This run uses the ASAP7 PDK with modified .lib files. The gates' delay, capacitance and power values were changed, so the results differ from those of the original ASAP7. The other PDK files (.lef, .gds, wire RC) are unchanged.

### src/rtl/axi4_m_r_req_split_pkg.sv
// Shared definitions for the read side of the AXI4 bridge: protocol constants,
// the request-splitter state encoding and the AxSIZE helper.
package axi4_bridge_pkg;

    localparam int         AXI_4K         = 4096;
    localparam logic [1:0] AXI_BURST_INCR = 2'b01;

    typedef enum logic [1:0] {
        RS_IDLE  = 2'd0,
        RS_ISSUE = 2'd1,
        RS_WAIT  = 2'd2
    } rs_state_e;

    // AxSIZE encoding for a beat of stbw bytes.
    function automatic logic [2:0] size_of(input int stbw);
        return 3'($clog2(stbw));
    endfunction

endpackage

### src/rtl/axi4_m_r_req_split_if.sv
// Command and request bundle between the host command source, the splitter and
// the AXI4 read master. The master view is the host / read-master side; the
// slave view is the splitter itself.
interface axi4_m_r_req_split_if #(
    parameter int ADRW = 32,
    parameter int BYTW = 13
);
    logic [ADRW-1:0] cmd_addr;
    logic [BYTW-1:0] cmd_bytes;
    logic            cmd_valid;
    logic            cmd_ready;
    logic [ADRW-1:0] req_addr;
    logic [7:0]      req_len;
    logic [2:0]      req_size;
    logic            req_valid;
    logic            i_done;

    modport master (
        output cmd_addr, cmd_bytes, cmd_valid, i_done,
        input  cmd_ready, req_addr, req_len, req_size, req_valid
    );

    modport slave (
        input  cmd_addr, cmd_bytes, cmd_valid, i_done,
        output cmd_ready, req_addr, req_len, req_size, req_valid
    );
endinterface

### src/rtl/axi4_m_r_req_split_fifo.sv
// Small synchronous command FIFO holding {address, byte count} entries.
// Pointers carry one extra wrap bit so full and empty are unambiguous.
module axi4_rd_cmd_fifo #(
    parameter int WIDTH = 45,
    parameter int DEPTH = 4
) (
    input  logic             i_clk,
    input  logic             i_rst,
    input  logic             push_i,
    input  logic [WIDTH-1:0] wdata_i,
    input  logic             pop_i,
    output logic [WIDTH-1:0] rdata_o,
    output logic             full_o,
    output logic             empty_o
);
    localparam int AW = $clog2(DEPTH);

    logic [WIDTH-1:0] mem_q [DEPTH];
    logic [AW:0]      wptr_q;
    logic [AW:0]      rptr_q;
    logic             wr_en;
    logic             rd_en;

    assign empty_o = (wptr_q == rptr_q);
    assign full_o  = (wptr_q[AW] != rptr_q[AW]) && (wptr_q[AW-1:0] == rptr_q[AW-1:0]);
    assign wr_en   = push_i && !full_o;
    assign rd_en   = pop_i && !empty_o;
    assign rdata_o = mem_q[rptr_q[AW-1:0]];

    // Pointer update; reset flushes the queue.
    always_ff @(posedge i_clk or posedge i_rst) begin
        if (i_rst) begin
            wptr_q <= '0;
            rptr_q <= '0;
        end else begin
            if (wr_en) wptr_q <= wptr_q + 1'b1;
            if (rd_en) rptr_q <= rptr_q + 1'b1;
        end
    end

    // Entry storage; contents are only meaningful between the pointers.
    always_ff @(posedge i_clk) begin
        if (wr_en) mem_q[wptr_q[AW-1:0]] <= wdata_i;
    end

endmodule

### src/rtl/axi4_m_r_req_split.sv
// Read command splitter: queues host read commands and turns each into a
// sequence of INCR bursts that never cross a 4 KB page and never exceed
// MAX_BEATS, handing one burst at a time to the AXI4 read master and waiting
// for its last R beat before issuing the next.
module axi4_m_r_req_split
    import axi4_bridge_pkg::*;
#(
    parameter int ADRW      = 32,
    parameter int DATW      = 256,
    parameter int BYTW      = 13,
    parameter int MAX_BEATS = 256,
    parameter int DEPTH     = 4
) (
    input  logic                 i_clk,
    input  logic                 i_rst,
    axi4_m_r_req_split_if.slave  bus,
    output logic                 o_busy,
    output logic                 o_err_done
);
    localparam int STBW = DATW / 8;
    localparam int SZ   = $clog2(STBW);
    // Wide enough for a rounded-up byte count and for a full page of beats.
    localparam int NW   = (BYTW + 1 > 14) ? BYTW + 1 : 14;

    rs_state_e state_q, state_d;

    logic [ADRW-1:0] cur_addr_q, cur_addr_d;
    logic [NW-1:0]   rem_q, rem_d;
    logic [ADRW-1:0] req_addr_q, req_addr_d;
    logic [7:0]      req_len_q, req_len_d;
    logic            req_valid_q, req_valid_d;
    logic            err_q, err_d;

    logic                 fifo_push;
    logic                 fifo_pop;
    logic                 fifo_full;
    logic                 fifo_empty;
    logic [ADRW+BYTW-1:0] fifo_rdata;
    logic [ADRW-1:0]      fifo_addr;
    logic [BYTW-1:0]      fifo_bytes;
    logic                 cmd_ready;

    logic [NW-1:0] pop_beats;
    logic [NW-1:0] page_room;
    logic [NW-1:0] burst_n;

    function automatic logic [NW-1:0] min3(input logic [NW-1:0] a,
                                           input logic [NW-1:0] b,
                                           input logic [NW-1:0] c);
        logic [NW-1:0] m;
        m = (a < b) ? a : b;
        return (m < c) ? m : c;
    endfunction

    // Ready is held low while reset is asserted, independent of FIFO state.
    assign cmd_ready  = !fifo_full && !i_rst;
    assign fifo_push  = bus.cmd_valid && cmd_ready;
    assign fifo_addr  = fifo_rdata[ADRW+BYTW-1:BYTW];
    assign fifo_bytes = fifo_rdata[BYTW-1:0];

    axi4_rd_cmd_fifo #(
        .WIDTH (ADRW + BYTW),
        .DEPTH (DEPTH)
    ) u_fifo (
        .i_clk   (i_clk),
        .i_rst   (i_rst),
        .push_i  (fifo_push),
        .wdata_i ({bus.cmd_addr, bus.cmd_bytes}),
        .pop_i   (fifo_pop),
        .rdata_o (fifo_rdata),
        .full_o  (fifo_full),
        .empty_o (fifo_empty)
    );

    // Burst sizing: rounded-up beat count at load, then the page/length limits.
    assign pop_beats = (NW'(fifo_bytes) + NW'(STBW - 1)) >> SZ;
    assign page_room = (NW'(AXI_4K) - NW'(cur_addr_q[11:0])) >> SZ;
    assign burst_n   = min3(rem_q, page_room, NW'(MAX_BEATS));

    assign bus.cmd_ready = cmd_ready;
    assign bus.req_addr  = req_addr_q;
    assign bus.req_len   = req_len_q;
    assign bus.req_size  = size_of(STBW);
    assign bus.req_valid = req_valid_q;
    assign o_busy        = (state_q != RS_IDLE) || !fifo_empty;
    assign o_err_done    = err_q;

    // State register.
    always_ff @(posedge i_clk or posedge i_rst) begin
        if (i_rst) state_q <= RS_IDLE;
        else       state_q <= state_d;
    end

    // Next state, FIFO pop and the working/request register updates.
    always_comb begin
        state_d     = state_q;
        cur_addr_d  = cur_addr_q;
        rem_d       = rem_q;
        req_addr_d  = req_addr_q;
        req_len_d   = req_len_q;
        req_valid_d = 1'b0;
        fifo_pop    = 1'b0;
        // A completion outside WAIT has no burst to belong to; remember it.
        err_d       = err_q | (bus.i_done && (state_q != RS_WAIT));

        case (state_q)
            RS_IDLE: begin
                if (!fifo_empty) begin
                    fifo_pop   = 1'b1;
                    cur_addr_d = fifo_addr & ~ADRW'(STBW - 1);
                    rem_d      = pop_beats;
                    // Zero-length commands are consumed without a request.
                    if (pop_beats != '0) state_d = RS_ISSUE;
                end
            end
            RS_ISSUE: begin
                req_addr_d  = cur_addr_q;
                req_len_d   = 8'(burst_n - NW'(1));
                req_valid_d = 1'b1;
                cur_addr_d  = cur_addr_q + (ADRW'(burst_n) << SZ);
                rem_d       = rem_q - burst_n;
                state_d     = RS_WAIT;
            end
            RS_WAIT: begin
                if (bus.i_done) state_d = (rem_q != '0) ? RS_ISSUE : RS_IDLE;
            end
            default: state_d = RS_IDLE;
        endcase
    end

    // Working address/count, registered request outputs and the sticky error.
    always_ff @(posedge i_clk or posedge i_rst) begin
        if (i_rst) begin
            cur_addr_q  <= '0;
            rem_q       <= '0;
            req_addr_q  <= '0;
            req_len_q   <= '0;
            req_valid_q <= 1'b0;
            err_q       <= 1'b0;
        end else begin
            cur_addr_q  <= cur_addr_d;
            rem_q       <= rem_d;
            req_addr_q  <= req_addr_d;
            req_len_q   <= req_len_d;
            req_valid_q <= req_valid_d;
            err_q       <= err_d;
        end
    end

endmodule

### src/flat_wrapper.sv
// flat-port wrapper written by rule: the top's interface ports become plain ports
module axi4_m_r_req_split_flat import axi4_bridge_pkg::*;
#(
    parameter int ADRW      = 32,
    parameter int DATW      = 256,
    parameter int BYTW      = 13,
    parameter int MAX_BEATS = 256,
    parameter int DEPTH     = 4
)
  (i_clk, i_rst, o_busy, o_err_done, bus_cmd_addr, bus_cmd_bytes, bus_cmd_valid, bus_i_done, bus_cmd_ready, bus_req_addr, bus_req_len, bus_req_size, bus_req_valid);
  axi4_m_r_req_split_if #(.ADRW(ADRW), .BYTW(BYTW)) bus_i ();
  input  logic i_clk;
  input  logic i_rst;
  output logic o_busy;
  output logic o_err_done;
  input wire logic [$bits(bus_i.cmd_addr)-1:0] bus_cmd_addr;
  input wire logic [$bits(bus_i.cmd_bytes)-1:0] bus_cmd_bytes;
  input wire logic [$bits(bus_i.cmd_valid)-1:0] bus_cmd_valid;
  input wire logic [$bits(bus_i.i_done)-1:0] bus_i_done;
  output wire logic [$bits(bus_i.cmd_ready)-1:0] bus_cmd_ready;
  output wire logic [$bits(bus_i.req_addr)-1:0] bus_req_addr;
  output wire logic [$bits(bus_i.req_len)-1:0] bus_req_len;
  output wire logic [$bits(bus_i.req_size)-1:0] bus_req_size;
  output wire logic [$bits(bus_i.req_valid)-1:0] bus_req_valid;
  assign bus_i.cmd_addr = bus_cmd_addr;
  assign bus_i.cmd_bytes = bus_cmd_bytes;
  assign bus_i.cmd_valid = bus_cmd_valid;
  assign bus_i.i_done = bus_i_done;
  assign bus_cmd_ready = bus_i.cmd_ready;
  assign bus_req_addr = bus_i.req_addr;
  assign bus_req_len = bus_i.req_len;
  assign bus_req_size = bus_i.req_size;
  assign bus_req_valid = bus_i.req_valid;
  axi4_m_r_req_split #(.ADRW(ADRW), .DATW(DATW), .BYTW(BYTW), .MAX_BEATS(MAX_BEATS), .DEPTH(DEPTH)) u_core (.i_clk(i_clk), .i_rst(i_rst), .bus(bus_i), .o_busy(o_busy), .o_err_done(o_err_done));
endmodule
### config.mk
export PLATFORM = asap7
export DESIGN_NAME = axi4_m_r_req_split_flat
export DESIGN_NICKNAME = d
export VERILOG_FILES = /design/src/rtl/axi4_m_r_req_split_pkg.sv /design/src/rtl/axi4_m_r_req_split_if.sv /design/src/rtl/axi4_m_r_req_split_fifo.sv /design/src/rtl/axi4_m_r_req_split.sv /design/src/flat_wrapper.sv
export SDC_FILE = /design/constraint.sdc
export NUM_CORES = 1
export LEC_CHECK = 0
export BUFFER_PORTS_ARGS = -buffer_cell BUFx2_ASAP7_75t_R
export CAP_MARGIN = 30
export CELL_PAD_IN_SITES_DETAIL_PLACEMENT = 2
export CELL_PAD_IN_SITES_GLOBAL_PLACEMENT = 2
export CORE_MARGIN = 2
export CORE_UTILIZATION = 40
export CORNER = TC
export CTS_BUF_LIST = BUFx4_ASAP7_75t_R BUFx8_ASAP7_75t_R
export DETAILED_ROUTE_END_ITERATION = 7
export PLACE_DENSITY_LB_ADDON = 0.1
export SLEW_MARGIN = 15
export SYNTH_ARGS = -nofsm -noshare
export SYNTH_HDL_FRONTEND = slang
export SYNTH_SLANG_ARGS = --single-unit
export TC_NLDM_LIB_FILES = /design/modified/asap7sc7p5t_AO_RVT_TT_nldm_211120.lib /design/modified/asap7sc7p5t_INVBUF_RVT_TT_nldm_220122.lib /design/modified/asap7sc7p5t_OA_RVT_TT_nldm_211120.lib /design/modified/asap7sc7p5t_SIMPLE_RVT_TT_nldm_211120.lib /design/modified/asap7sc7p5t_SEQ_RVT_TT_nldm_220123.lib
### constraint.sdc
# times in ps, capacitances in fF
create_clock -name i_clk -period 624 [get_ports i_clk]
set_clock_uncertainty 15 [all_clocks]
set_input_delay 124.8 -clock i_clk [delete_from_list [all_inputs] [get_ports i_clk]]
set_output_delay 124.8 -clock i_clk [all_outputs]
set_load 5 [all_outputs]
### asap7_excerpts/config.mk
# From asap7/config.mk (excerpt)
# A value set with ?= is a default, which the design's own settings replace.
export DONT_USE_CELLS          = *x1p*_ASAP7* *xp*_ASAP7*
export DONT_USE_CELLS          += SDF* ICG*
export IO_PLACER_H             ?= M4
export IO_PLACER_V             ?= M5
export PLACE_DENSITY ?= 0.60
export MIN_ROUTING_LAYER       ?= M2
export MIN_CLK_ROUTING_LAYER   ?= M4
export MAX_ROUTING_LAYER       ?= M7
### asap7_excerpts/tech.lef
# From asap7/lef/asap7_tech_1x_201209.lef (excerpt)
LAYER M1
  TYPE ROUTING ;
  DIRECTION VERTICAL ;
  PITCH 0.036 ;
  WIDTH 0.018 ;
END M1
LAYER M2
  TYPE ROUTING ;
  DIRECTION HORIZONTAL ;
  WIDTH 0.018 ;
  PITCH 0.045 0.036 ;
END M2
LAYER M3
  TYPE ROUTING ;
  DIRECTION VERTICAL ;
  PITCH 0.036 ;
  WIDTH 0.018 ;
END M3
LAYER M4
  TYPE ROUTING ;
  DIRECTION HORIZONTAL ;
  PITCH 0.048 ;
  WIDTH 0.024 ;
END M4
LAYER M5
  TYPE ROUTING ;
  DIRECTION VERTICAL ;
  PITCH 0.048 ;
  WIDTH 0.024 ;
END M5
LAYER M6
  TYPE ROUTING ;
  DIRECTION HORIZONTAL ;
  PITCH 0.064 ;
  WIDTH 0.032 ;
END M6
LAYER M7
  TYPE ROUTING ;
  DIRECTION VERTICAL ;
  PITCH 0.064 ;
  WIDTH 0.032 ;
  TYPE ROUTING ;
  DIRECTION VERTICAL ;
END M7
# From asap7/lef/asap7sc7p5t_28_R_1x_220121a.lef (excerpt)
SITE asap7sc7p5t
  CLASS CORE ;
  SIZE 0.054 BY 0.270 ;
END asap7sc7p5t
### asap7_excerpts/setRC.tcl
# From asap7/setRC.tcl (excerpt)
# Resistance in kohm and capacitance in fF, per um of wire. Final timing uses extracted values instead.
set_layer_rc -layer M2 -resistance 4.62311E-02 -capacitance 1.84542E-01
set_layer_rc -layer M3 -resistance 3.63251E-02 -capacitance 1.53955E-01
set_layer_rc -layer M4 -resistance 2.03083E-02 -capacitance 1.89434E-01
set_layer_rc -layer M5 -resistance 1.93005E-02 -capacitance 1.71593E-01
set_layer_rc -layer M6 -resistance 1.18619E-02 -capacitance 1.76146E-01
set_layer_rc -layer M7 -resistance 1.25311E-02 -capacitance 1.47030E-01
set_wire_rc -signal -resistance 3.23151E-02 -capacitance 1.73323E-01
set_wire_rc -clock -resistance 5.13971E-02 -capacitance 1.44549E-01
### asap7_excerpts/modified/cells.lib
/* modified .lib: these are not the original PDK's values */
/* An excerpt, not the whole library; the values are the modified ones that the flow read. It holds,
   for a selection of cell families, the type with the most instances after synthesis. It also
   covers part of the worst setup path after synthesis. Some of that path's arcs have their delay
   table, with only the index points near the path's slews and loads. Of an arc's conditions, only
   those that set its delay on the path are kept. Further tables are examples, with their first few
   index points only. Units and nominal conditions, the same in each file, are given once.
   Everything else is left out. */
/* /design/modified/asap7sc7p5t_AO_RVT_TT_nldm_211120.lib (modified) */
library (asap7sc7p5t_AO_RVT_TT_nldm_211120) {
  delay_model : table_lookup;
  capacitive_load_unit (1,ff);
  leakage_power_unit : "1pW";
  time_unit : "1ps";
  voltage_unit : "1V";
  nom_voltage : 0.7;
  lu_table_template (delay_template_7x7_x1) {
    variable_1 : input_net_transition;
    variable_2 : total_output_net_capacitance;
  }
  power_lut_template (power_template_7x7_x1) {
    variable_1 : input_transition_time;
    variable_2 : total_output_net_capacitance;
  }
  cell (AO21x1_ASAP7_75t_R) {
    area : 0.08748;
    leakage_power () {
      value : 82.5064;
    }
    pin (Y) {
      direction : output;
      function : "(A1 * A2) + (B)";
      max_capacitance : 46.08;
      internal_power () {
        related_pin : "B";
        when : "(!A1 * !A2)";
        rise_power (power_template_7x7_x1) {
          index_1 ("5, 10, 20");
          index_2 ("0.72, 1.44");
          values ( \
            "0.128361, 0.13351", \
            "0.123078, 0.127936", \
            "0.117902, 0.121996" \
          );
        }
      }
    }
    pin (A1) {
      direction : input;
      capacitance : 0.411459;
      rise_capacitance : 0.411459;
      fall_capacitance : 0.405134;
    }
    pin (A2) {
      direction : input;
      capacitance : 0.421815;
      rise_capacitance : 0.421815;
      fall_capacitance : 0.421511;
    }
    pin (B) {
      direction : input;
      capacitance : 0.422345;
      rise_capacitance : 0.417737;
      fall_capacitance : 0.422345;
    }
  }
  cell (AOI22x1_ASAP7_75t_R) {
    area : 0.1458;
    pin (Y) {
      direction : output;
      function : "(!A1 * !B1) + (!A1 * !B2) + (!A2 * !B1) + (!A2 * !B2)";
      max_capacitance : 46.08;
      timing () {
        related_pin : "B1";
        timing_sense : negative_unate;
        timing_type : combinational;
        when : "(!A1 * A2 * B2)";
        cell_rise (delay_template_7x7_x1) {
          index_1 ("5, 10");
          index_2 ("1.44, 2.88");
          values ( \
            "11.2179, 15.3112", \
            "12.2691, 16.3742" \
          );
        }
      }
    }
    pin (A1) {
      direction : input;
      capacitance : 0.792725;
      rise_capacitance : 0.792725;
      fall_capacitance : 0.779731;
    }
    pin (A2) {
      direction : input;
      capacitance : 0.892048;
      rise_capacitance : 0.892003;
      fall_capacitance : 0.892048;
    }
    pin (B1) {
      direction : input;
      capacitance : 0.723317;
      rise_capacitance : 0.723317;
      fall_capacitance : 0.722619;
    }
    pin (B2) {
      direction : input;
      capacitance : 0.829799;
      rise_capacitance : 0.819432;
      fall_capacitance : 0.829799;
    }
  }
}
/* /design/modified/asap7sc7p5t_INVBUF_RVT_TT_nldm_220122.lib (modified) */
library (asap7sc7p5t_INVBUF_RVT_TT_nldm_211120) {
  lu_table_template (delay_template_7x7_x1) {
    variable_1 : input_net_transition;
    variable_2 : total_output_net_capacitance;
  }
  power_lut_template (power_template_7x7_x1) {
    variable_1 : input_transition_time;
    variable_2 : total_output_net_capacitance;
  }
  cell (BUFx2_ASAP7_75t_R) {
    area : 0.0729;
    leakage_power () {
      value : 109.141;
    }
    pin (Y) {
      direction : output;
      function : "A";
      max_capacitance : 92.16;
      timing () {
        related_pin : "A";
        timing_sense : positive_unate;
        timing_type : combinational;
        cell_rise (delay_template_7x7_x1) {
          index_1 ("10, 20, 40");
          index_2 ("2.88, 5.76, 11.52");
          values ( \
            "11.7783, 15.0419, 21.1409", \
            "13.523, 16.7136, 22.8111", \
            "16.4512, 19.6751, 25.7988" \
          );
        }
      }
      internal_power () {
        related_pin : "A";
        rise_power (power_template_7x7_x1) {
          index_1 ("5, 10");
          index_2 ("1.44, 2.88");
          values ( \
            "0.130345, 0.136578", \
            "0.127611, 0.133327" \
          );
        }
      }
    }
    pin (A) {
      direction : input;
      capacitance : 0.518251;
      rise_capacitance : 0.518251;
      fall_capacitance : 0.518203;
    }
  }
  cell (INVx1_ASAP7_75t_R) {
    area : 0.04374;
    leakage_power () {
      value : 35.2996;
    }
    pin (Y) {
      direction : output;
      function : "!A";
      max_capacitance : 46.08;
      timing () {
        related_pin : "A";
        timing_sense : negative_unate;
        timing_type : combinational;
        cell_rise (delay_template_7x7_x1) {
          index_1 ("5, 10, 20");
          index_2 ("0.72, 1.44");
          values ( \
            "4.42058, 6.2984", \
            "5.56759, 7.43418", \
            "7.41965, 9.7719" \
          );
        }
      }
    }
    pin (A) {
      direction : input;
      capacitance : 0.551736;
      rise_capacitance : 0.551736;
      fall_capacitance : 0.551486;
    }
  }
}
/* /design/modified/asap7sc7p5t_OA_RVT_TT_nldm_211120.lib (modified) */
library (asap7sc7p5t_OA_RVT_TT_nldm_211120) {
  lu_table_template (delay_template_7x7_x1) {
    variable_1 : input_net_transition;
    variable_2 : total_output_net_capacitance;
  }
  cell (OA211x2_ASAP7_75t_R) {
    area : 0.11664;
    leakage_power () {
      value : 123.588;
    }
    pin (Y) {
      direction : output;
      function : "(A1 * B * C) + (A2 * B * C)";
      max_capacitance : 92.16;
    }
    pin (A1) {
      direction : input;
      capacitance : 0.405116;
      rise_capacitance : 0.400992;
      fall_capacitance : 0.405116;
    }
    pin (A2) {
      direction : input;
      capacitance : 0.429034;
      rise_capacitance : 0.42882;
      fall_capacitance : 0.429034;
    }
    pin (B) {
      direction : input;
      capacitance : 0.326864;
      rise_capacitance : 0.326864;
      fall_capacitance : 0.321666;
    }
    pin (C) {
      direction : input;
      capacitance : 0.335697;
      rise_capacitance : 0.335697;
      fall_capacitance : 0.32856;
    }
  }
  cell (OA222x2_ASAP7_75t_R) {
    area : 0.17496;
    pin (Y) {
      direction : output;
      function : "(A1 * B1 * C1) + (A1 * B1 * C2) + (A1 * B2 * C1) + (A1 * B2 * C2) + (A2 * B1 * C1) + (A2 * B1 * C2) + (A2 * B2 * C1) + (A2 * B2 * C2)";
      max_capacitance : 92.16;
      timing () {
        related_pin : "C2";
        timing_sense : positive_unate;
        timing_type : combinational;
        when : "(A1 * A2 * !B1 * B2 * !C1)";
        cell_fall (delay_template_7x7_x1) {
          index_1 ("5, 10, 20");
          index_2 ("1.44, 2.88");
          values ( \
            "24.1375, 27.1263", \
            "25.1603, 28.1503", \
            "27.1337, 30.1214" \
          );
        }
      }
    }
    pin (A1) {
      direction : input;
      capacitance : 0.488929;
      rise_capacitance : 0.488831;
      fall_capacitance : 0.488929;
    }
    pin (A2) {
      direction : input;
      capacitance : 0.452707;
      rise_capacitance : 0.447058;
      fall_capacitance : 0.452707;
    }
    pin (B1) {
      direction : input;
      capacitance : 0.452016;
      rise_capacitance : 0.452016;
      fall_capacitance : 0.446664;
    }
    pin (B2) {
      direction : input;
      capacitance : 0.414097;
      rise_capacitance : 0.413328;
      fall_capacitance : 0.414097;
    }
    pin (C1) {
      direction : input;
      capacitance : 0.45524;
      rise_capacitance : 0.45524;
      fall_capacitance : 0.449219;
    }
    pin (C2) {
      direction : input;
      capacitance : 0.427605;
      rise_capacitance : 0.427605;
      fall_capacitance : 0.427296;
    }
  }
}
/* /design/modified/asap7sc7p5t_SIMPLE_RVT_TT_nldm_211120.lib (modified) */
library (asap7sc7p5t_SIMPLE_RVT_TT_nldm_211120) {
  lu_table_template (delay_template_7x7_x1) {
    variable_1 : input_net_transition;
    variable_2 : total_output_net_capacitance;
  }
  cell (AND3x1_ASAP7_75t_R) {
    area : 0.08748;
    leakage_power () {
      value : 57.4332;
    }
    pin (Y) {
      direction : output;
      function : "(A * B * C)";
      max_capacitance : 46.08;
    }
    pin (A) {
      direction : input;
      capacitance : 0.389238;
      rise_capacitance : 0.388807;
      fall_capacitance : 0.389238;
    }
    pin (B) {
      direction : input;
      capacitance : 0.36499;
      rise_capacitance : 0.36499;
      fall_capacitance : 0.357127;
    }
    pin (C) {
      direction : input;
      capacitance : 0.364511;
      rise_capacitance : 0.364511;
      fall_capacitance : 0.355923;
    }
  }
  cell (AND5x1_ASAP7_75t_R) {
    area : 0.11664;
    pin (Y) {
      direction : output;
      function : "(A * B * C * D * E)";
      max_capacitance : 368.64;
      timing () {
        related_pin : "E";
        timing_sense : positive_unate;
        timing_type : combinational;
        cell_rise (delay_template_7x7_x1) {
          index_1 ("20, 40, 80");
          index_2 ("5.76, 11.52");
          values ( \
            "41.0855, 56.3831", \
            "42.7447, 58.0544", \
            "45.3989, 60.7411" \
          );
        }
      }
    }
    pin (A) {
      direction : input;
      capacitance : 0.3402;
      rise_capacitance : 0.338938;
      fall_capacitance : 0.3402;
    }
    pin (B) {
      direction : input;
      capacitance : 0.308657;
      rise_capacitance : 0.308657;
      fall_capacitance : 0.301607;
    }
    pin (C) {
      direction : input;
      capacitance : 0.308044;
      rise_capacitance : 0.308044;
      fall_capacitance : 0.300225;
    }
    pin (D) {
      direction : input;
      capacitance : 0.308994;
      rise_capacitance : 0.308994;
      fall_capacitance : 0.300476;
    }
    pin (E) {
      direction : input;
      capacitance : 0.333316;
      rise_capacitance : 0.333316;
      fall_capacitance : 0.324136;
    }
  }
  cell (MAJx2_ASAP7_75t_R) {
    area : 0.13122;
    leakage_power () {
      value : 116.018;
    }
    pin (Y) {
      direction : output;
      function : "(A * B) + (A * C) + (B * C)";
      max_capacitance : 92.16;
      timing () {
        related_pin : "B";
        timing_sense : positive_unate;
        timing_type : combinational;
        when : "(A * !C)";
        cell_fall (delay_template_7x7_x1) {
          index_1 ("10, 20");
          index_2 ("1.44, 2.88, 5.76");
          values ( \
            "15.9139, 17.788, 20.8871", \
            "17.4302, 19.3138, 22.4052" \
          );
        }
      }
    }
    pin (A) {
      direction : input;
      capacitance : 0.579689;
      rise_capacitance : 0.579336;
      fall_capacitance : 0.579689;
    }
    pin (B) {
      direction : input;
      capacitance : 1.09388;
      rise_capacitance : 1.08521;
      fall_capacitance : 1.09388;
    }
    pin (C) {
      direction : input;
      capacitance : 0.93024;
      rise_capacitance : 0.93024;
      fall_capacitance : 0.929433;
    }
  }
  cell (NAND2x1_ASAP7_75t_R) {
    area : 0.08748;
    leakage_power () {
      value : 50.1795;
    }
    pin (Y) {
      direction : output;
      function : "(!A) + (!B)";
      max_capacitance : 46.08;
      timing () {
        related_pin : "A";
        timing_sense : negative_unate;
        timing_type : combinational;
        cell_rise (delay_template_7x7_x1) {
          index_1 ("5, 10, 20");
          index_2 ("0.72, 1.44, 2.88");
          values ( \
            "8.09414, 10.4062, 14.9158", \
            "9.43215, 11.8201, 16.3146", \
            "12.2855, 14.6285, 19.1787" \
          );
        }
      }
    }
    pin (A) {
      direction : input;
      capacitance : 0.802048;
      rise_capacitance : 0.802048;
      fall_capacitance : 0.772717;
    }
    pin (B) {
      direction : input;
      capacitance : 0.802168;
      rise_capacitance : 0.800963;
      fall_capacitance : 0.802168;
    }
  }
  cell (NOR2x1_ASAP7_75t_R) {
    area : 0.08748;
    leakage_power () {
      value : 53.3408;
    }
    pin (Y) {
      direction : output;
      function : "(!A * !B)";
      max_capacitance : 46.08;
      timing () {
        related_pin : "A";
        timing_sense : negative_unate;
        timing_type : combinational;
        cell_rise (delay_template_7x7_x1) {
          index_1 ("5, 10");
          index_2 ("0.72, 1.44, 2.88");
          values ( \
            "5.31779, 6.92535, 10.0923", \
            "6.17932, 7.79957, 10.9829" \
          );
        }
      }
    }
    pin (A) {
      direction : input;
      capacitance : 1.02139;
      rise_capacitance : 0.983018;
      fall_capacitance : 1.02139;
    }
    pin (B) {
      direction : input;
      capacitance : 1.03752;
      rise_capacitance : 1.03752;
      fall_capacitance : 1.035;
    }
  }
  cell (OR3x1_ASAP7_75t_R) {
    area : 0.08748;
    leakage_power () {
      value : 78.0413;
    }
    pin (Y) {
      direction : output;
      function : "(A) + (B) + (C)";
      max_capacitance : 46.08;
    }
    pin (A) {
      direction : input;
      capacitance : 0.591509;
      rise_capacitance : 0.591509;
      fall_capacitance : 0.589412;
    }
    pin (B) {
      direction : input;
      capacitance : 0.553062;
      rise_capacitance : 0.541743;
      fall_capacitance : 0.553062;
    }
    pin (C) {
      direction : input;
      capacitance : 0.553348;
      rise_capacitance : 0.540973;
      fall_capacitance : 0.553348;
    }
  }
  cell (OR4x1_ASAP7_75t_R) {
    area : 0.10206;
    pin (Y) {
      direction : output;
      function : "(A) + (B) + (C) + (D)";
      max_capacitance : 46.08;
      timing () {
        related_pin : "C";
        timing_sense : positive_unate;
        timing_type : combinational;
        cell_fall (delay_template_7x7_x1) {
          index_1 ("5, 10");
          index_2 ("0.72, 1.44");
          values ( \
            "28.4187, 31.6292", \
            "29.2475, 32.4633" \
          );
        }
      }
    }
    pin (A) {
      direction : input;
      capacitance : 0.596175;
      rise_capacitance : 0.596175;
      fall_capacitance : 0.592498;
    }
    pin (B) {
      direction : input;
      capacitance : 0.551855;
      rise_capacitance : 0.541074;
      fall_capacitance : 0.551855;
    }
    pin (C) {
      direction : input;
      capacitance : 0.547777;
      rise_capacitance : 0.537029;
      fall_capacitance : 0.547777;
    }
    pin (D) {
      direction : input;
      capacitance : 0.567232;
      rise_capacitance : 0.554792;
      fall_capacitance : 0.567232;
    }
  }
  cell (TIEHIx1_ASAP7_75t_R) {
    area : 0.04374;
    leakage_power () {
      value : 0.806686;
    }
    pin (H) {
      direction : output;
      function : "1";
    }
  }
  cell (XNOR2x2_ASAP7_75t_R) {
    area : 0.16038;
    leakage_power () {
      value : 184.499;
    }
    pin (Y) {
      direction : output;
      function : "(A * B) + (!A * !B)";
      max_capacitance : 92.16;
      timing () {
        related_pin : "B";
        timing_sense : negative_unate;
        timing_type : combinational;
        when : "!A";
        cell_fall (delay_template_7x7_x1) {
          index_1 ("10, 20");
          index_2 ("1.44, 2.88");
          values ( \
            "29.2027, 32.1716", \
            "31.3553, 34.3441" \
          );
        }
      }
    }
    pin (A) {
      direction : input;
      capacitance : 0.826757;
      rise_capacitance : 0.823134;
      fall_capacitance : 0.826757;
    }
    pin (B) {
      direction : input;
      capacitance : 0.799296;
      rise_capacitance : 0.799296;
      fall_capacitance : 0.710404;
    }
  }
}
/* /design/modified/asap7sc7p5t_SEQ_RVT_TT_nldm_220123.lib (modified) */
library (asap7sc7p5t_SEQ_RVT_TT_nldm_220123) {
  lu_table_template (delay_template_7x7) {
    variable_1 : input_net_transition;
    variable_2 : total_output_net_capacitance;
  }
  power_lut_template (passive_power_template_7x1) {
    variable_1 : input_transition_time;
  }
  cell (DFFASRHQNx1_ASAP7_75t_R) {
    area : 0.37908;
    pin (QN) {
      direction : output;
      function : "IQN";
      max_capacitance : 46.08;
      timing () {
        related_pin : "CLK";
        timing_sense : non_unate;
        timing_type : rising_edge;
        cell_rise (delay_template_7x7) {
          index_1 ("5, 10, 20");
          index_2 ("1.44, 2.88, 5.76, 11.52");
          values ( \
            "33.8836, 39.001, 47.4652, 62.0322", \
            "34.9174, 40.0382, 48.503, 63.0702", \
            "36.941, 42.0563, 50.5182, 65.0976" \
          );
        }
      }
    }
    pin (CLK) {
      direction : input;
      capacitance : 0.333287;
      rise_capacitance : 0.333287;
      fall_capacitance : 0.331989;
    }
    pin (D) {
      direction : input;
      capacitance : 0.404409;
      rise_capacitance : 0.404409;
      fall_capacitance : 0.402304;
    }
    pin (RESETN) {
      direction : input;
      capacitance : 0.532649;
      rise_capacitance : 0.532649;
      fall_capacitance : 0.530873;
    }
    pin (SETN) {
      direction : input;
      capacitance : 0.777204;
      rise_capacitance : 0.775613;
      fall_capacitance : 0.777204;
    }
    ff (IQN,IQNN) {
      clear : "!SETN";
      clocked_on : "CLK";
      next_state : "!D";
      preset : "!RESETN";
    }
  }
  cell (DFFHQNx1_ASAP7_75t_R) {
    area : 0.2916;
    leakage_power () {
      value : 183.79;
    }
    pin (QN) {
      direction : output;
      function : "IQN";
      max_capacitance : 46.08;
    }
    pin (CLK) {
      direction : input;
      capacitance : 0.34181;
      rise_capacitance : 0.341616;
      fall_capacitance : 0.34181;
      internal_power () {
        when : "(!D * !QN)";
        fall_power (passive_power_template_7x1) {
          index_1 ("5, 10, 20");
          values ( \
            "0.826325, 0.821383, 0.812889" \
          );
        }
      }
    }
    pin (D) {
      direction : input;
      capacitance : 0.402352;
      rise_capacitance : 0.402352;
      fall_capacitance : 0.400108;
    }
    ff (IQN,IQNN) {
      clocked_on : "CLK";
      next_state : "!D";
    }
  }
}
The following results are with the modified .lib, not the original.
## The excerpt's cells in the synthesized netlist

Cells by type:

| cell | count | total area (um^2) |
|---|---|---|
| BUFx2 | 281 | 20.485 |
| AO21x1 | 213 | 18.633 |
| NOR2x1 | 183 | 16.009 |
| DFFHQNx1 | 160 | 46.656 |
| INVx1 | 145 | 6.342 |
| NAND2x1 | 89 | 7.786 |
| DFFASRHQNx1 | 86 | 32.601 |
| OA211x2 | 85 | 9.914 |
| OR3x1 | 46 | 4.024 |
| AND3x1 | 42 | 3.674 |
| XNOR2x2 | 31 | 4.972 |
| OR4x1 | 16 | 1.633 |
| AOI22x1 | 4 | 0.583 |
| MAJx2 | 4 | 0.525 |
| AND5x1 | 2 | 0.233 |
| OA222x2 | 1 | 0.175 |
| TIEHIx1 | 1 | 0.044 |
| types not in the excerpt (27) | 275 | 32.528 |
| total | 1,664 | 206.817 |

## Slew, load and delay along the worst setup path after synthesis

OpenSTA, ideal clock, no wires.

| launch | value |
|---|---|
| path type | flip-flop to flip-flop |
| clock arrival at the launching flip-flop | 0.0 ps |

Arc by arc:

| cell | arc | transitions | input slew (ps) | load (fF) | arc delay (ps) |
|---|---|---|---|---|---|
| DFFASRHQNx1 | CLK -> QN | rise -> rise | 0.0 | 4.59 | 43.0 |
| AND5x1 | E -> Y | rise -> rise | 32.1 | 1.37 | 30.4 |
| BUFx3 | A -> Y | rise -> rise | 14.4 | 5.32 | 13.0 |
| XNOR2x2 | B -> Y | rise -> fall | 10.5 | 1.35 | 29.1 |
| AOI22x1 | B1 -> Y | fall -> rise | 9.6 | 1.83 | 13.3 |
| OAI21x1 | A2 -> Y | rise -> fall | 19.2 | 2.99 | 13.7 |
| OAI21x1 | A2 -> Y | fall -> rise | 18.7 | 3.46 | 18.8 |
| BUFx2 | A -> Y | rise -> rise | 28.7 | 5.23 | 17.4 |
| BUFx2 | A -> Y | rise -> rise | 14.3 | 5.84 | 15.8 |
| BUFx2 | A -> Y | rise -> rise | 15.5 | 5.55 | 15.7 |
| OR2x2 | A -> Y | rise -> rise | 14.9 | 0.48 | 15.7 |
| OA21x2 | B -> Y | rise -> rise | 5.7 | 3.87 | 21.1 |
| FAx1 | B -> CON | rise -> fall | 17.1 | 1.88 | 14.0 |
| MAJx2 | B -> Y | fall -> fall | 19.7 | 0.43 | 16.1 |
| OA211x2 | A2 -> Y | fall -> fall | 4.8 | 2.12 | 25.4 |
| OA222x2 | C2 -> Y | fall -> fall | 13.6 | 1.17 | 25.3 |
| BUFx6f | A -> Y | fall -> fall | 9.7 | 5.02 | 10.2 |
| OR4x1 | C -> Y | fall -> fall | 5.5 | 0.34 | 26.8 |
| AO32x1 | A3 -> Y | fall -> fall | 9.0 | 0.61 | 22.2 |
| BUFx3 | A -> Y | fall -> fall | 8.2 | 0.40 | 8.5 |

| at the end point | value |
|---|---|
| arrival | 395.6 ps |
| required time | 604.9 ps |
| slack | 209.3 ps |

The following results are with the modified .lib, not the original.
==> run metrics <==
core area 508 sq um; die area 715 sq um; Distinct cells, synth 44; Hold Path Depth 1; post-route ant nets 0; DRC 0; Slew Limit Headroom 0.294; Warnings, synthesis 1; Core Rows 83; Overflow after GRT 0; initial detailed-routing violation count 260; crit path time final 460 ps; Mean Syn Cell Area 0.124 sq um; cell area after synthesis 207 sq um; Static Leakage 111 nW; Worst Path Required 647 ps; highest net fanout along the worst path 28; critical path arrival 483 ps; TritonRoute pass-1 iters 4; max-slew violations 0; status finished clean; routability congestion estimate 0.563; Routed Wire Length 4.71 mm; CTS Root Buffer Type BUFx8; Hold Path Class register to register; ant diodes 0; post-cts gate resize count 0; Crit Path Class register to register; dpl ws 170 ps; # clock sinks 246; Overall Global Routing Usage 0.0777; Worst path depth 12; dpl cells 1725; Ports 96; Max Root-Sink Buffers 3; share of layout cells above drive strength 1 0.250; min setup slack post-route 164 ps; Die Y 26.7 um; CTS tree done; vias in the first global route 12800; synthesized netlist cell count 1664; area leader, netlist DFFHQNx1; top_reg_cell synth DFFHQNx1; CP max-delay cell OA222x2; Worst-Skew Late Latency 44 ps; Max stage delay on crit path 57 ps; Starting Density 0.407; Vias 13300; Area Overhead vs Synth 1.13%; Final Hold Violating Endpoints 0; final period utilization 0.736; setup bufs post-CTS 0; nets 1642; crit start category register; global-route wire length before repair 7.16 mm; IO Port Bufs 82; Die X 26.7 um; Top Family by Delay on Critical Path compound AO/OA/AOI/OAI gates; Final Setup Violations 0; Worst-Margin Slew 226 ps; sequential share of the synthesized area 0.383; setup TNS 0 ps; RSZ-0062 raised after global routing no; post-synth top area share 0.226; largest net degree at the start of global routing 67; # hold bufs at CTS 0; Peak Freq 2.18 GHz; largest cells by area after synthesis DFFHQNx1 (23%), DFFASRHQNx1 (16%), BUFx2 (9.9%); H-tree Lvls 1; Max VDD drop 0.00387 V; Synth Register Bits 246; final non-filler cell total 1779; post-DP HPWL 3.19 mm; clock buffer count from CTS 30; Max-Cap Viols 0; Crit path buffers/inverters 0; vias per std cell 7.45; Power Density 17900 nW/um^2; CTS clk-pin slew, worst paths 8 ps; ys async rst share 0.350; DR WL/cell 2.64 um; R2R depth 12; CP cell instances AND4x1, XNOR2x1, XNOR2x1, AND4x2, OA21x2, OA21x2, FAx1, MAJx2, OA211x2, OA222x2, OR5x1, AO211x2; Worst Setup End Kind register
## flip-flops by register name, indices dropped and copies added (netlist names)
name,cells
u_core.state_q,2
u_core.u_fifo.wptr_q,3
u_core.cur_addr_q,27
u_core.o_err_done,1
u_core.bus.req_addr,27
u_core.u_fifo.rptr_q,3
u_core.u_fifo.mem_q,160
u_core.bus.req_valid,1
u_core.rem_q,14
u_core.bus.req_len,8
## cells in the final DEF (no fill, tap or decap), drive strengths merged, types with 3 or more instances in the layout
cell type | synthesis | layout
AOI21 | 24 | 24
DFFASRHQN | 86 | 86
AND2 | 34 | 34
DFFHQN | 160 | 160
OR2 | 30 | 30
TIELO | 1 | 6
AO32 | 10 | 10
AND4 | 14 | 14
OA211 | 85 | 85
AND3 | 42 | 42
OR5 | 5 | 5
OAI22 | 3 | 3
XOR2 | 13 | 13
AO221 | 14 | 14
AO31 | 3 | 3
OAI21 | 37 | 37
AOI22 | 4 | 4
BUF | 292 | 142
AO211 | 5 | 5
INV | 145 | 152
OA21 | 46 | 46
NAND2 | 89 | 89
NAND3 | 9 | 9
MAJ | 4 | 4
OR4 | 16 | 16
XNOR2 | 33 | 33
OR3 | 46 | 46
TIEHI | 1 | 88
NOR3 | 5 | 5
AO21 | 213 | 213
NOR2 | 183 | 183
## cell type report
cell class / instances / area, sq um
tie cells: 94 / 4.11
clock inverters: 7 / 0.379
flip-flops and latches: 246 / 79.3
multi-input cells: 979 / 99.5
fillers: 3105 / 299
well taps: 166 / 4.84
inverters: 145 / 6.36
repair buffers: 95 / 7.41
clock buffers: 47 / 7.35
## per-layer routing
metal / vias to the layer above / GRT usage / routed length (um)
M4: 92 / 0.0171 / 255
M2: 7640 / 0.188 / 2100
M1: 5123 / - / -
M3: 402 / 0.158 / 2240
M6: 0 / 0 / 0
M7: - / 0 / 0
M5: 0 / 0.0136 / 113
## path summary, 6_finish.rpt
path | endpoint | slack [ps] | from
min in group asynchronous | u_core.u_fifo.wptr_q[0] | 88 | i_rst
max | u_core.cur_addr_q[23] | 164 | u_core.cur_addr_q[5]
min reg2reg | u_core.bus.req_addr[26] | 18 | u_core.bus.req_addr[26]
max in group asynchronous | u_core.bus.req_addr[29] | 447 | i_rst
min | u_core.bus.req_addr[26] | 18 | u_core.bus.req_addr[26]
max reg2reg | u_core.cur_addr_q[23] | 164 | u_core.cur_addr_q[5]
## cell usage after synthesis, types with 6 or more instances
cell type	count
INVx1	145
OA21x2	46
BUFx2	281
OR3x1	46
BUFx3	6
XNOR2x2	31
OR2x2	30
OAI21x1	37
AO21x1	213
AOI21x1	24
NAND3x1	9
DFFASRHQNx1	86
AO221x1	14
NAND2x1	89
XOR2x2	13
NOR2x1	183
AND4x1	13
DFFHQNx1	160
AO32x1	10
AND3x1	42
AND2x2	33
OA211x2	85
OR4x1	16
## kinds of logic (layout without fill, tap and decap cells)
family / count (synthesis) / after routing / share of synthesized area
simple gates: 475 / 475 / 0.209
fa+ha+maj: 6 / 6 / 0.00451
xor+xnor: 46 / 46 / 0.0358
compound gates: 452 / 452 / 0.231
other cells: 2 / 94 / 0.000423
buf+inv: 437 / 294 / 0.135
flops: 246 / 246 / 0.383
## where the power goes
| part | leakage [nW] | switching [mW] | internal, mW | total, mW |
|---|---|---|---|---|
| Sequential | 41.7 | 0.203 | 1.30 | 1.50 |
| Clock | 8.04 | 0.142 | 0.170 | 0.312 |
| Combinational | 61.5 | 0.863 | 1.07 | 1.93 |
| Total | 111 | 1.21 | 2.53 | 3.74 |
## metrics by stage
step / utilization / total power [mW] / hold WS (ps) / instance area, sq um
finish: 0.412 / 3.74 / 18.0 / 209
detailed placement: 0.396 / 3.45 / 18.4 / 201
CTS: 0.412 / 3.77 / 18.4 / 209
floorplan: - / 3.39 / 16.7 / 211
global route: 0.412 / 3.89 / 19.3 / 209
global placement: 0.396 / 3.43 / 18.0 / 201
Note: power is estimated with default switching activity, not from simulation.
